<file path="src/rtl/sprite_jump_mover.sv">
// Per-frame sprite motion engine: keyboard-driven horizontal motion with
// clamped X bounds, plus a GROUND/RISE/FALL jump FSM with gravity, a
// saturated fall speed and an edge-qualified jump re-arm.
//
// state  | meaning
// -------+-----------------------------------------------------------
// GROUND | resting on the floor, pos_y pinned to Y_GROUND, may jump
// RISE   | moving up, vel_y negative, gravity slowing the climb
// FALL   | moving down, vel_y >= 0, saturates at VMAX until landing
module sprite_jump_mover #(
    parameter int W        = 10,
    parameter int X_INIT   = 300,
    parameter int Y_GROUND = 368,
    parameter int X_MIN    = 2,
    parameter int X_MAX    = 637,
    parameter int Y_MIN    = 2,
    parameter int X_STEP   = 3,
    parameter int JUMP_V   = 8,
    parameter int GRAVITY  = 1,
    parameter int VMAX     = 8
) (
    input  logic         frame_clk,
    input  logic         Reset,
    input  logic [15:0]  keycode,
    output logic [W-1:0] pos_x,
    output logic [W-1:0] pos_y,
    output logic [W-1:0] vel_x,
    output logic [W-1:0] vel_y,
    output logic [1:0]   state,
    output logic         on_ground
);

    typedef enum logic [1:0] {
        ST_GROUND = 2'd0,
        ST_RISE   = 2'd1,
        ST_FALL   = 2'd2
    } state_t;

    // Two guard bits so that position + velocity can neither wrap nor lose sign.
    localparam int SW = W + 2;

    localparam logic signed [SW-1:0] X_MIN_S    = SW'(X_MIN);
    localparam logic signed [SW-1:0] X_MAX_S    = SW'(X_MAX);
    localparam logic signed [SW-1:0] Y_MIN_S    = SW'(Y_MIN);
    localparam logic signed [SW-1:0] Y_GROUND_S = SW'(Y_GROUND);
    localparam logic signed [SW-1:0] GRAVITY_S  = SW'(GRAVITY);
    localparam logic signed [SW-1:0] VMAX_S     = SW'(VMAX);

    localparam logic [W-1:0] X_INIT_W   = W'(X_INIT);
    localparam logic [W-1:0] X_MIN_W    = W'(X_MIN);
    localparam logic [W-1:0] X_MAX_W    = W'(X_MAX);
    localparam logic [W-1:0] Y_MIN_W    = W'(Y_MIN);
    localparam logic [W-1:0] Y_GROUND_W = W'(Y_GROUND);
    localparam logic [W-1:0] VMAX_W     = W'(VMAX);
    localparam logic [W-1:0] STEP_POS_W = W'(X_STEP);
    localparam logic [W-1:0] STEP_NEG_W = W'(-X_STEP);
    localparam logic [W-1:0] JUMP_NEG_W = W'(-JUMP_V);

    state_t       state_q, state_d;
    logic [W-1:0] pos_x_q, pos_x_d;
    logic [W-1:0] pos_y_q, pos_y_d;
    logic [W-1:0] vel_x_q, vel_x_d;
    logic [W-1:0] vel_y_q, vel_y_d;
    logic         jump_armed_q, jump_armed_d;
    logic         on_ground_q, on_ground_d;

    logic key_jump, key_left, key_right;
    logic signed [SW-1:0] x_sum;
    logic signed [SW-1:0] y_sum;
    logic signed [SW-1:0] vy_inc;
    logic unused_keys;

    assign key_jump    = keycode[0];
    assign key_left    = keycode[2];
    assign key_right   = keycode[3];
    assign unused_keys = ^{keycode[15:4], keycode[1]};

    // Horizontal velocity from the keys and clamped X update; independent of jump state.
    always_comb begin
        vel_x_d = '0;
        if (key_left && !key_right) begin
            vel_x_d = STEP_NEG_W;
        end else if (key_right && !key_left) begin
            vel_x_d = STEP_POS_W;
        end
        x_sum = $signed({2'b00, pos_x_q}) + $signed({{2{vel_x_d[W-1]}}, vel_x_d});
        if (x_sum < X_MIN_S) begin
            pos_x_d = X_MIN_W;
        end else if (x_sum > X_MAX_S) begin
            pos_x_d = X_MAX_W;
        end else begin
            pos_x_d = x_sum[W-1:0];
        end
    end

    // Jump FSM next state, vertical position/velocity and re-arm logic.
    always_comb begin
        state_d      = state_q;
        pos_y_d      = pos_y_q;
        vel_y_d      = vel_y_q;
        jump_armed_d = jump_armed_q | ~key_jump;
        y_sum        = $signed({2'b00, pos_y_q}) + $signed({{2{vel_y_q[W-1]}}, vel_y_q});
        vy_inc       = $signed({{2{vel_y_q[W-1]}}, vel_y_q}) + GRAVITY_S;

        case (state_q)
            ST_GROUND: begin
                if (key_jump && jump_armed_q) begin
                    state_d      = ST_RISE;
                    vel_y_d      = JUMP_NEG_W;
                    jump_armed_d = 1'b0;
                end else begin
                    vel_y_d = '0;
                    pos_y_d = Y_GROUND_W;
                end
            end
            ST_RISE: begin
                if (y_sum < Y_MIN_S) begin
                    // Ceiling hit: stop dead and start falling.
                    pos_y_d = Y_MIN_W;
                    vel_y_d = '0;
                    state_d = ST_FALL;
                end else begin
                    pos_y_d = y_sum[W-1:0];
                    vel_y_d = vy_inc[W-1:0];
                    if (!vy_inc[SW-1]) begin
                        state_d = ST_FALL;
                    end
                end
            end
            ST_FALL: begin
                if (y_sum >= Y_GROUND_S) begin
                    pos_y_d = Y_GROUND_W;
                    vel_y_d = '0;
                    state_d = ST_GROUND;
                end else begin
                    pos_y_d = y_sum[W-1:0];
                    vel_y_d = (vy_inc > VMAX_S) ? VMAX_W : vy_inc[W-1:0];
                end
            end
            default: begin
                pos_y_d = Y_GROUND_W;
                vel_y_d = '0;
                state_d = ST_GROUND;
            end
        endcase

        on_ground_d = (state_d == ST_GROUND);
    end

    // State registers with synchronous reset that wins over any motion, even mid-air.
    always_ff @(posedge frame_clk) begin
        if (Reset) begin
            state_q      <= ST_GROUND;
            pos_x_q      <= X_INIT_W;
            pos_y_q      <= Y_GROUND_W;
            vel_x_q      <= '0;
            vel_y_q      <= '0;
            jump_armed_q <= 1'b1;
            on_ground_q  <= 1'b1;
        end else begin
            state_q      <= state_d;
            pos_x_q      <= pos_x_d;
            pos_y_q      <= pos_y_d;
            vel_x_q      <= vel_x_d;
            vel_y_q      <= vel_y_d;
            jump_armed_q <= jump_armed_d;
            on_ground_q  <= on_ground_d;
        end
    end

    assign pos_x     = pos_x_q;
    assign pos_y     = pos_y_q;
    assign vel_x     = vel_x_q;
    assign vel_y     = vel_y_q;
    assign state     = state_q;
    assign on_ground = on_ground_q;

endmodule
</file>
<file path="config.mk">
export PLATFORM = ihp-sg13g2
export DESIGN_NAME = sprite_jump_mover
export DESIGN_NICKNAME = d
export VERILOG_FILES = /design/src/rtl/sprite_jump_mover.sv
export SDC_FILE = /design/constraint.sdc
export NUM_CORES = 1
export LEC_CHECK = 0
export ABC_CLOCK_PERIOD_IN_PS = 2500
export BUFFER_PORTS_ARGS = -buffer_cell sg13g2_buf_2
export CAP_MARGIN = 20
export CELL_PAD_IN_SITES_DETAIL_PLACEMENT = 1
export CELL_PAD_IN_SITES_GLOBAL_PLACEMENT = 1
export CORE_ASPECT_RATIO = 1.2
export CORE_MARGIN = 20
export CORE_UTILIZATION = 44
export DETAILED_ROUTE_END_ITERATION = 8
export GPL_ROUTABILITY_DRIVEN = 0
export GPL_TIMING_DRIVEN = 0
export HOLD_SLACK_MARGIN = 0.05
export PLACE_DENSITY = 0.85
export SYNTH_ARGS = -nofsm -noshare
export SYNTH_HDL_FRONTEND = slang
export SYNTH_SLANG_ARGS = --single-unit
</file>
<file path="constraint.sdc">
create_clock -name frame_clk -period 2.5 [get_ports frame_clk]
set_input_delay 0.5 -clock frame_clk [delete_from_list [all_inputs] [get_ports frame_clk]]
set_output_delay 0.5 -clock frame_clk [all_outputs]
set_load 0.05 [all_outputs]
</file>
==> results of run 1 <==
report_power, final:
part           internal, mW  switching (mW)
sequential            0.831          0.0285
combinational         0.155           0.268
clock                 0.136           0.150
total                  1.12           0.446
metal layers:
metal	global-route usage, %	share of wire, %
Metal2	23.4	62
Metal3	9.87	33
Metal4	0.124	4.7
Metal5	0	0.16
sequential cells by signal (all words and copies together), names as in the netlist:
signal	flops
pos_y	10
state	2
vel_x	3
vel_y	10
on_ground	1
jump_armed_q	1
pos_x	10
worst register-to-register path, stage delays in order (launching register included):
cell	delay [ns]
dfrbpq_1	0.26
a22oi_1	0.12
o21ai_1	0.07
buf_4	0.09
buf_2	0.12
a21oi_2	0.11
o21ai_1	0.10
buf_2	0.10
a221oi_1	0.24
a21o_2	0.20
nand4_1	0.17
o21ai_1	0.07
buf_2	0.12
nand2_2	0.13
a221oi_1	0.23
a21o_1	0.12
logic make-up (layout without fill, tap and decap cells):
logic type / Yosys count / in the layout
and+or+nand+nor: 158 / 158
AOI/OAI and AO/OA: 111 / 111
DFF: 37 / 37
buffers and inverters: 34 / 127
xor gates and xnor gates: 31 / 31
muxes: 4 / 4
other: 1 / 37
final timing paths:
kind	to	from	cells past startpoint
worst min register to register	vel_y[0]$_SDFF_PP0_	vel_y[0]$_SDFF_PP0_	1
worst max register to register	pos_y[2]$_SDFFE_PP0P_	vel_y[2]$_SDFF_PP0_	15
worst max-delay path	pos_y[2]$_SDFFE_PP0P_	vel_y[2]$_SDFF_PP0_	15
worst min-delay path	vel_y[0]$_SDFF_PP0_	vel_y[0]$_SDFF_PP0_	1
stage by stage:
step / TNS (ns) / power [mW] / cell area [um^2] / hold WS, ns / instances
after global routing: -0.114 / 1.64 / 6350 / 0.330 / 505
after detailed placement: -1.84 / 1.26 / 6030 / 0.325 / 475
after CTS: 0 / 1.56 / 6260 / 0.330 / 495
after global placement: 0 / 1.24 / 5900 / 0.314 / 457
after floorplan: 0 / 1.15 / 5490 / 0.310 / 412
final: 0 / 1.57 / 6350 / 0.311 / 505
synthesized netlist by cell type (all sizes together):
library cell / instances / area share, %
a221oi: 15 / 4.2
inv: 9 / 0.94
a21oi: 36 / 6.7
xor2: 10 / 2.8
tiehi: 1 / 0.14
and2: 19 / 3.3
a21o: 16 / 4.0
or2: 7 / 1.2
nand4: 7 / 1.5
or3: 5 / 1.2
nand2: 29 / 4.2
o21ai: 32 / 5.6
xnor2: 21 / 5.8
nor4: 4 / 1.0
nor3: 7 / 1.2
a22oi: 12 / 2.5
buf: 25 / 4.4
or4: 1 / 0.28
and3: 7 / 1.7
nand2b: 13 / 2.3
nor2b: 9 / 1.6
nor2: 36 / 5.1
dfrbpq: 37 / 35
nand3: 14 / 2.4
mux2: 4 / 1.4
area by class of cell:
| class | instances | area, um^2 |
|---|---|---|
| plain buffers | 25 | 232 |
| clock buffers | 9 | 131 |
| clock inverters | 3 | 16.3 |
| fillers | 827 | 4860 |
| inverters | 9 | 49.0 |
| multi-input cells | 304 | 3150 |
| flip-flops and latches | 37 | 1820 |
| tie cells | 37 | 269 |
| repair buffers | 81 | 693 |
timing repair:
item	in CTS	in global routing
hold buffers	0	0
setup buffers	8	10
setup endpoints to repair	19	22
gates resized for setup	3	5
pin swaps	7	4
==> impl_metrics.py, run 1 <==
metrics = {
    "outcome": {
        "outcome": "complete, no violations",
    },
    "pwr": {
        "ir_worst_vdd_uv": 4010,
        "p_leak_nw": 278,
        "powerDensity_nw_per_um2": 247,
    },
    "final_layout": {
        "drive_gt1_share_pct": 17.4,
        "final_common_cell": "buf_2",
        "diodes": 0,
        "fin_nets": 522,
        "final_cell_mix": "53 x buf_2, 46 x buf_1, 37 x tiehi",
        "finalCoreUtilization_pct": 56.7,
        "syn2layout_area_growth_pct": 21.5,
    },
    "die": {
        "initial_core_util_pct": 46.6,
        "die_h_um": 159,
        "fp.coreArea_um2": 11200,
        "die_area_um2": 22200,
        "dieWidth_um": 140,
        "tapCellCount": 0,
        "io_pins": 61,
        "rows": 30,
    },
    "global_routing": {
        "grt_max_degree": 9,
        "grt_pass1_wl_um": 20200,
        "overflow": 0,
        "grt_usage_pct": 7.93,
        "antenna_found_initial": 0,
        "grt_pass1_vias": 2993,
    },
    "setup_path": {
        "worst-r2r-setup-slack_ns": 0.15,
        "critical_path_class": "reg2reg",
        "start_kind": "register",
        "path_cells": "a22oi_1 > o21ai_1 > buf_4 > buf_2 > a21oi_2 > o21ai_1 > buf_2 > a221oi_1 > a21o_2 > nand4_1 > o21ai_1 > buf_2 > nand2_2 > a221oi_1 > a21o_1",
        "path_buf_inv": 4,
        "crit_path_top_delay_cell": "dfrbpq_1",
        "path_delay_family": "compound AO/OA/AOI/OAI gates",
        "end_kind": "register",
        "cp_max_fo": 8,
        "crit_required_ns": 2.61,
        "cp.arrival_ns": 2.46,
        "critical_path.max_stage_delay_ns": 0.26,
    },
    "detailed_routing": {
        "wl_metal2_um": 7960,
        "dr.pass1.iters": 4,
        "final_antenna_net_count": 0,
        "avgViaCountPerCell": 5.94,
        "num_vias": 2998,
        "first_iter_violations": 203,
        "wl_metal4_um": 607,
        "drcViolationCount": 0,
        "avgRoutedWirePerCell_um": 25.6,
        "drt_wl_total_um": 12900,
        "dr_wl_metal3_um": 4320,
    },
    "logic_synthesis": {
        "synth_mux_area_share_pct": 1.39,
        "ys_ff_latch": 37,
        "synth-simple-area-share_pct": 27.0,
        "synthXorXnorAreaFrac_pct": 8.61,
        "yosysSeqAreaShare_pct": 34.7,
        "synth.distinct_cells": 36,
        "synth.avg_cell_area_um2": 13.9,
        "ys_warn_count": 1,
        "synthCells": 376,
        "synth_comb_area_leader": "simple AND/OR/NAND/NOR gates",
        "syn-cell-area_um2": 5230,
        "synth_compound_area_share_pct": 22.8,
    },
    "timing": {
        "worstMarginPinSlew_ns": 0.324,
        "finalHoldViolations": 0,
        "setup_viol": 0,
        "timing.fmax_ghz": 0.426,
        "layout_min_cycle_time_ns": 2.35,
        "setup_ws_ns": 0.151,
        "drv_fanout": 0,
        "skew_ns": 0.00646,
        "fin_crit_sh_pct": 94.0,
        "slew_viol_final": 0,
        "slew_headroom_pct": 87.1,
    },
    "clock_network": {
        "path_clk_slew_ns": 0.05,
        "clockRootBuffer": "buf_4",
        "cts_htree_levels": 3,
        "cts_buffers": 9,
        "cts_tree": "done",
        "clockBufferDepth": 2,
        "clkSinkCount": 37,
        "worstSkewPairLatency_ns": 0.23,
    },
    "min_path": {
        "hp-class": "reg2reg",
    },
    "job": {
        "max_cap_viol_count": 0,
    },
    "placed_design": {
        "place_ws_ns": -0.162,
        "hpwlAfterDp_um": 10000,
        "portBuffers": 45,
    },
}
(Power assumes the default switching activity.)
==> run 2, diff against run 1 <==
- CORE_ASPECT_RATIO: 1.2 -> not set
==> run 2 against run 1 <==
Net effect:
- global-route usage shrank 0.17 points
- clock skew up 0.0035 ns
- maximum frequency rose by 0.42%
- critical endpoint is now on_ground$_SDFF_PP1_
- largest cell class unchanged
- largest power group unchanged
==> impl_metrics.py, run 2 (synthesis gave the netlist of run 1 again) <==
metrics = {
    "final_layout": {
        "drive_gt1_share_pct": 17.8,
        "syn2layout_area_growth_pct": 21.5,
        "fill_cells": 848,
        "fin_nets": 522,
        "final_area_um2": 6350,
        "final_common_cell": "buf_2",
        "final_cell_mix": "55 x buf_2, 45 x buf_1, 37 x tiehi",
        "layout.cells.non_filler": 505,
        "finalCoreUtilization_pct": 55.3,
        "diodes": 0,
    },
    "setup_path": {
        "critical_path_class": "reg2reg",
        "start_kind": "register",
        "crit_path_top_delay_cell": "dfrbpq_2",
        "cp_max_fo": 8,
        "reg2reg_depth": 16,
        "critical_path.max_stage_delay_ns": 0.24,
        "cp.arrival_ns": 2.45,
        "worstReg2RegEnd": "on_ground$_SDFF_PP1_",
        "path_delay_family": "compound AO/OA/AOI/OAI gates",
        "worst-r2r-setup-slack_ns": 0.16,
        "crit_required_ns": 2.61,
        "path_cells": "nand2_2 > o21ai_1 > buf_4 > buf_2 > a221oi_1 > nor4_2 > buf_2 > o21ai_1 > a221oi_1 > and3_1 > o21ai_1 > buf_2 > buf_1 > a21oi_2 > buf_1 > a21o_1",
        "end_kind": "register",
        "path_buf_inv": 6,
        "r2r_start": "vel_y[0]$_SDFF_PP0_",
    },
    "clock_network": {
        "path_clk_slew_ns": 0.04,
        "holdBufCountCts": 0,
        "clkSinkCount": 37,
        "cts_tree": "done",
        "worstSkewPairLatency_ns": 0.23,
        "cts_buffers": 9,
        "clockRootBuffer": "buf_4",
        "clockBufferDepth": 2,
        "cts_htree_levels": 3,
    },
    "detailed_routing": {
        "drcViolationCount": 0,
        "wl_metal2_um": 7460,
        "dr_wl_metal3_um": 4690,
        "drt_wl_total_um": 12600,
        "final_antenna_net_count": 0,
        "wl_metal4_um": 469,
        "first_iter_violations": 205,
        "dr.pass1.iters": 4,
        "num_vias": 2993,
        "avgViaCountPerCell": 5.93,
        "avgRoutedWirePerCell_um": 25.0,
    },
    "pwr": {
        "p_leak_nw": 296,
        "powerDensity_nw_per_um2": 246,
        "ir_worst_vdd_uv": 3920,
    },
    "die": {
        "io_pins": 61,
        "die_area_um2": 22200,
        "fp.coreArea_um2": 11500,
        "tapCellCount": 0,
        "die_h_um": 149,
        "rows": 28,
        "dieWidth_um": 149,
        "initial_core_util_pct": 45.5,
    },
    "timing": {
        "drv_fanout": 0,
        "worstMarginPinSlew_ns": 0.352,
        "setup_ws_ns": 0.161,
        "finalHoldViolations": 0,
        "fin_crit_sh_pct": 93.6,
        "slew_headroom_pct": 86.0,
        "timing.fmax_ghz": 0.427,
        "setup_viol": 0,
        "skew_ns": 0.00993,
        "layout_min_cycle_time_ns": 2.34,
        "fin_tns_setup_ns": 0,
        "slew_viol_final": 0,
    },
    "min_path": {
        "hp-class": "reg2reg",
        "hold_depth": 1,
        "holdCritStartpoint": "vel_y[0]$_SDFF_PP0_",
        "hold_end": "vel_y[0]$_SDFF_PP0_",
    },
    "placed_design": {
        "placed_cell_area_um2": 6030,
        "placed_cells": 475,
        "portBuffers": 45,
        "place_ws_ns": -0.238,
        "hpwlAfterDp_um": 9760,
    },
    "global_routing": {
        "antenna_found_initial": 0,
        "grt_max_degree": 9,
        "grt_usage_pct": 7.76,
        "grt_pass1_wl_um": 19800,
        "grt_pass1_vias": 3048,
        "overflow": 0,
    },
    "outcome": {
        "outcome": "complete, no violations",
    },
    "job": {
        "max_cap_viol_count": 0,
    },
}
-- run 2: cell count changes in the layout (fill, tap and decap cells not counted) --
cell      before  now
buf_1         46   45
buf_2         53   55
buf_4         15   14
dfrbpq_1      35   34
dfrbpq_2       2    3
-- run 2: worst max-delay path by stage --
stage | depth (start not counted) | from | slack, ns | to
after floorplan | 12 | vel_y[0]$_SDFF_PP0_ | 0.33 | vel_y[0]$_SDFF_PP0_
after global placement | 12 | vel_y[0]$_SDFF_PP0_ | 0.02 | pos_y[5]$_SDFFE_PP1P_
after detailed placement | 13 | vel_y[0]$_SDFF_PP0_ | -0.24 | vel_y[5]$_SDFF_PP0_
after CTS | 16 | vel_y[0]$_SDFF_PP0_ | 0.009 | vel_y[9]$_SDFF_PP0_
after global routing | 17 | vel_y[2]$_SDFF_PP0_ | -0.002 | vel_y[0]$_SDFF_PP0_
final | 16 | vel_y[0]$_SDFF_PP0_ | 0.16 | on_ground$_SDFF_PP1_
-- run 2: routing by layer --
| metal | share of wire, % | GRT usage [%] |
|---|---|---|
| Metal3 | 37 | 10.3 |
| Metal2 | 59 | 22.2 |
| Metal5 | 0 | 0 |
| Metal4 | 3.7 | 0 |
-- run 2: area by class of cell --
class	instances	area [um^2]	share of cell area [%]
multi-input cells	304	3150	49.6
flip-flops and latches	37	1820	28.6
repair buffers	81	689	10.9
tie cells	37	269	4.23
plain buffers	25	232	3.66
clock buffers	9	131	2.06
inverters	9	49.0	0.771
clock inverters	3	16.3	0.257
-- run 2: stage by stage --
step / total power [mW] / hold slack (ns)
after floorplan: 1.15 / 0.310
after global placement: 1.24 / 0.316
after detailed placement: 1.26 / 0.349
after CTS: 1.55 / 0.362
after global routing: 1.63 / 0.337
final: 1.56 / 0.315
-- run 2: repair_timing --
action | CTS | global route
setup endpoints to repair | 20 | 22
pin swaps | 7 | 6
gates resized for setup | 3 | 6
setup buffers | 9 | 9
-- run 2: power by group --
group	switching, mW	internal [mW]	total (mW)
registers	0.0287	0.831	0.860
logic	0.267	0.154	0.421
clock network	0.143	0.136	0.279
total	0.439	1.12	1.56
==> run 3, diff against run 2 <==
- CORE_ASPECT_RATIO: not set -> 1.25
==> run 3 against run 2 <==
Net effect:
- sequential cell count unchanged
- sequential power about the same
- largest cell class unchanged
- die area up 0.25%
==> impl_metrics.py, run 3 (synthesis gave the netlist of run 1 again) <==
metrics = {
    "detailed_routing": {
        "avgViaCountPerCell": 6.05,
        "first_iter_violations": 161,
        "wl_metal2_um": 7700,
        "drt_wl_total_um": 13000,
        "num_vias": 3080,
        "wl_metal4_um": 724,
        "dr_wl_metal3_um": 4520,
        "avgRoutedWirePerCell_um": 25.4,
        "final_antenna_net_count": 0,
        "dr.pass1.iters": 4,
        "drcViolationCount": 0,
    },
    "min_path": {
        "hp-class": "reg2reg",
    },
    "job": {
        "max_cap_viol_count": 0,
    },
    "final_layout": {
        "final_cell_mix": "53 x buf_2, 51 x buf_1, 37 x tiehi",
        "multi_input_comb_area_um2": 3150,
        "layout.cells.non_filler": 509,
        "ff_latch_area_um2": 1820,
        "final_area_um2": 6380,
        "fill_cells": 849,
        "final_common_cell": "buf_2",
        "syn2layout_area_growth_pct": 22.1,
        "fin_nets": 526,
        "drive_gt1_share_pct": 17.9,
        "diodes": 0,
    },
    "clock_network": {
        "path_clk_slew_ns": 0.05,
        "cts_buffers": 9,
        "worstSkewPairLatency_ns": 0.23,
        "clockBufferDepth": 2,
        "clockRootBuffer": "buf_4",
        "cts_tree": "done",
        "cts_htree_levels": 3,
        "clkSinkCount": 37,
    },
    "setup_path": {
        "cp_common_cell": "o21ai_1",
        "end_kind": "register",
        "path_buf_inv": 4,
        "crit_required_ns": 2.61,
        "cp.arrival_ns": 2.46,
        "critical_path_class": "reg2reg",
        "path_delay_family": "compound AO/OA/AOI/OAI gates",
        "cp_max_fo": 8,
        "start_kind": "register",
        "crit_path_top_delay_cell": "a221oi_1",
        "critical_path.max_stage_delay_ns": 0.24,
        "path_cells": "nand2_2 > o21ai_1 > buf_4 > buf_2 > a221oi_1 > nor4_2 > buf_2 > o21ai_1 > a221oi_1 > and3_1 > o21ai_1 > buf_1 > a21oi_2 > nor2_1 > a22oi_1",
    },
    "die": {
        "rows": 31,
        "tapCellCount": 0,
        "die_h_um": 162,
        "dieWidth_um": 138,
        "io_pins": 61,
        "fp.coreArea_um2": 11400,
        "die_area_um2": 22300,
        "initial_core_util_pct": 46.0,
    },
    "placed_design": {
        "portBuffers": 45,
        "placed_cell_area_um2": 6030,
        "placed_cells": 475,
        "hpwlAfterDp_um": 10100,
    },
    "timing": {
        "setup_viol": 0,
        "finalHoldViolations": 0,
        "fin_crit_sh_pct": 94.3,
        "worstMarginPinSlew_ns": 0.323,
        "drv_fanout": 0,
        "layout_min_cycle_time_ns": 2.36,
        "timing.fmax_ghz": 0.424,
        "skew_ns": 0.00653,
        "slew_viol_final": 0,
        "slew_headroom_pct": 87.1,
    },
    "pwr": {
        "p_leak_nw": 284,
        "powerDensity_nw_per_um2": 245,
        "ir_worst_vdd_uv": 1470,
    },
    "global_routing": {
        "grt_max_degree": 9,
        "overflow": 0,
        "grt_pass1_vias": 3038,
        "antenna_found_initial": 0,
        "grt_usage_pct": 7.94,
        "grt_pass1_wl_um": 20000,
    },
    "outcome": {
        "outcome": "complete, no violations",
    },
}
## run 3: worst register-to-register path, stage delays in order (launching register included)
cell and delay [ns]:
dfrbpq_2 0.22, nand2_2 0.09, o21ai_1 0.14, buf_4 0.13, buf_2 0.12, a221oi_1 0.12
nor4_2 0.15, buf_2 0.14, o21ai_1 0.13, a221oi_1 0.24, and3_1 0.17, o21ai_1 0.14
buf_1 0.11, a21oi_2 0.15, nor2_1 0.09, a22oi_1 0.09
## run 3: final cells by class
cell class,instances,share of cell area (%)
Multi-Input combinational cell,304,49.3
Sequential cell,37,28.6
Timing Repair Buffer,85,11.2
Tie cell,37,4.21
Buffer,25,3.64
Clock buffer,9,2.05
Inverter,9,0.767
Clock inverter,3,0.256
## run 3: path summary, 6_finish.rpt
kind	startpoint	endpoint	slack [ns]	cells after the start
hold reg to reg	jump_armed_q$_SDFF_PP1_	jump_armed_q$_SDFF_PP1_	0.35	2
setup reg to reg	vel_y[0]$_SDFF_PP0_	pos_y[6]$_SDFFE_PP1P_	0.14	15
setup / recovery	vel_y[0]$_SDFF_PP0_	pos_y[6]$_SDFFE_PP1P_	0.14	15
hold / removal	jump_armed_q$_SDFF_PP1_	jump_armed_q$_SDFF_PP1_	0.35	2
## run 3: stage by stage
| stage | setup TNS (ns) | utilization [%] | total power, mW | setup slack (ns) | hold WS, ns |
|---|---|---|---|---|---|
| finish | 0 | 56.2 | 1.57 | 0.143 | 0.347 |
| detailed placement | -2.94 | 53.1 | 1.26 | -0.231 | 0.339 |
| floorplan | 0 | - | 1.15 | 0.334 | 0.310 |
| global route | -0.392 | 56.2 | 1.64 | -0.0747 | 0.372 |
| CTS | 0 | 55.3 | 1.56 | 0.0660 | 0.354 |
| global placement | 0 | 51.9 | 1.24 | 0.0399 | 0.331 |
## run 3: timing repair
item | in CTS | in global routing
hold buffers | 0 | 0
setup buffers | 11 | 11
setup endpoints to repair | 21 | 21
pin swaps | 6 | 11
resized for setup | 3 | 9
## run 3: where the power goes
group	switching (mW)	total (mW)	internal, mW
clock network	0.155	0.291	0.136
registers	0.0294	0.860	0.831
logic	0.263	0.416	0.153
## run 3: metal layers
metal / GRT usage [%] / share of wire (%) / up-vias
Metal5: 0 / 0 / -
Metal3: 9.87 / 35 / 91
Metal4: 0.276 / 5.6 / 0
Metal2: 23.6 / 59 / 1400
Metal1: - / - / 1589
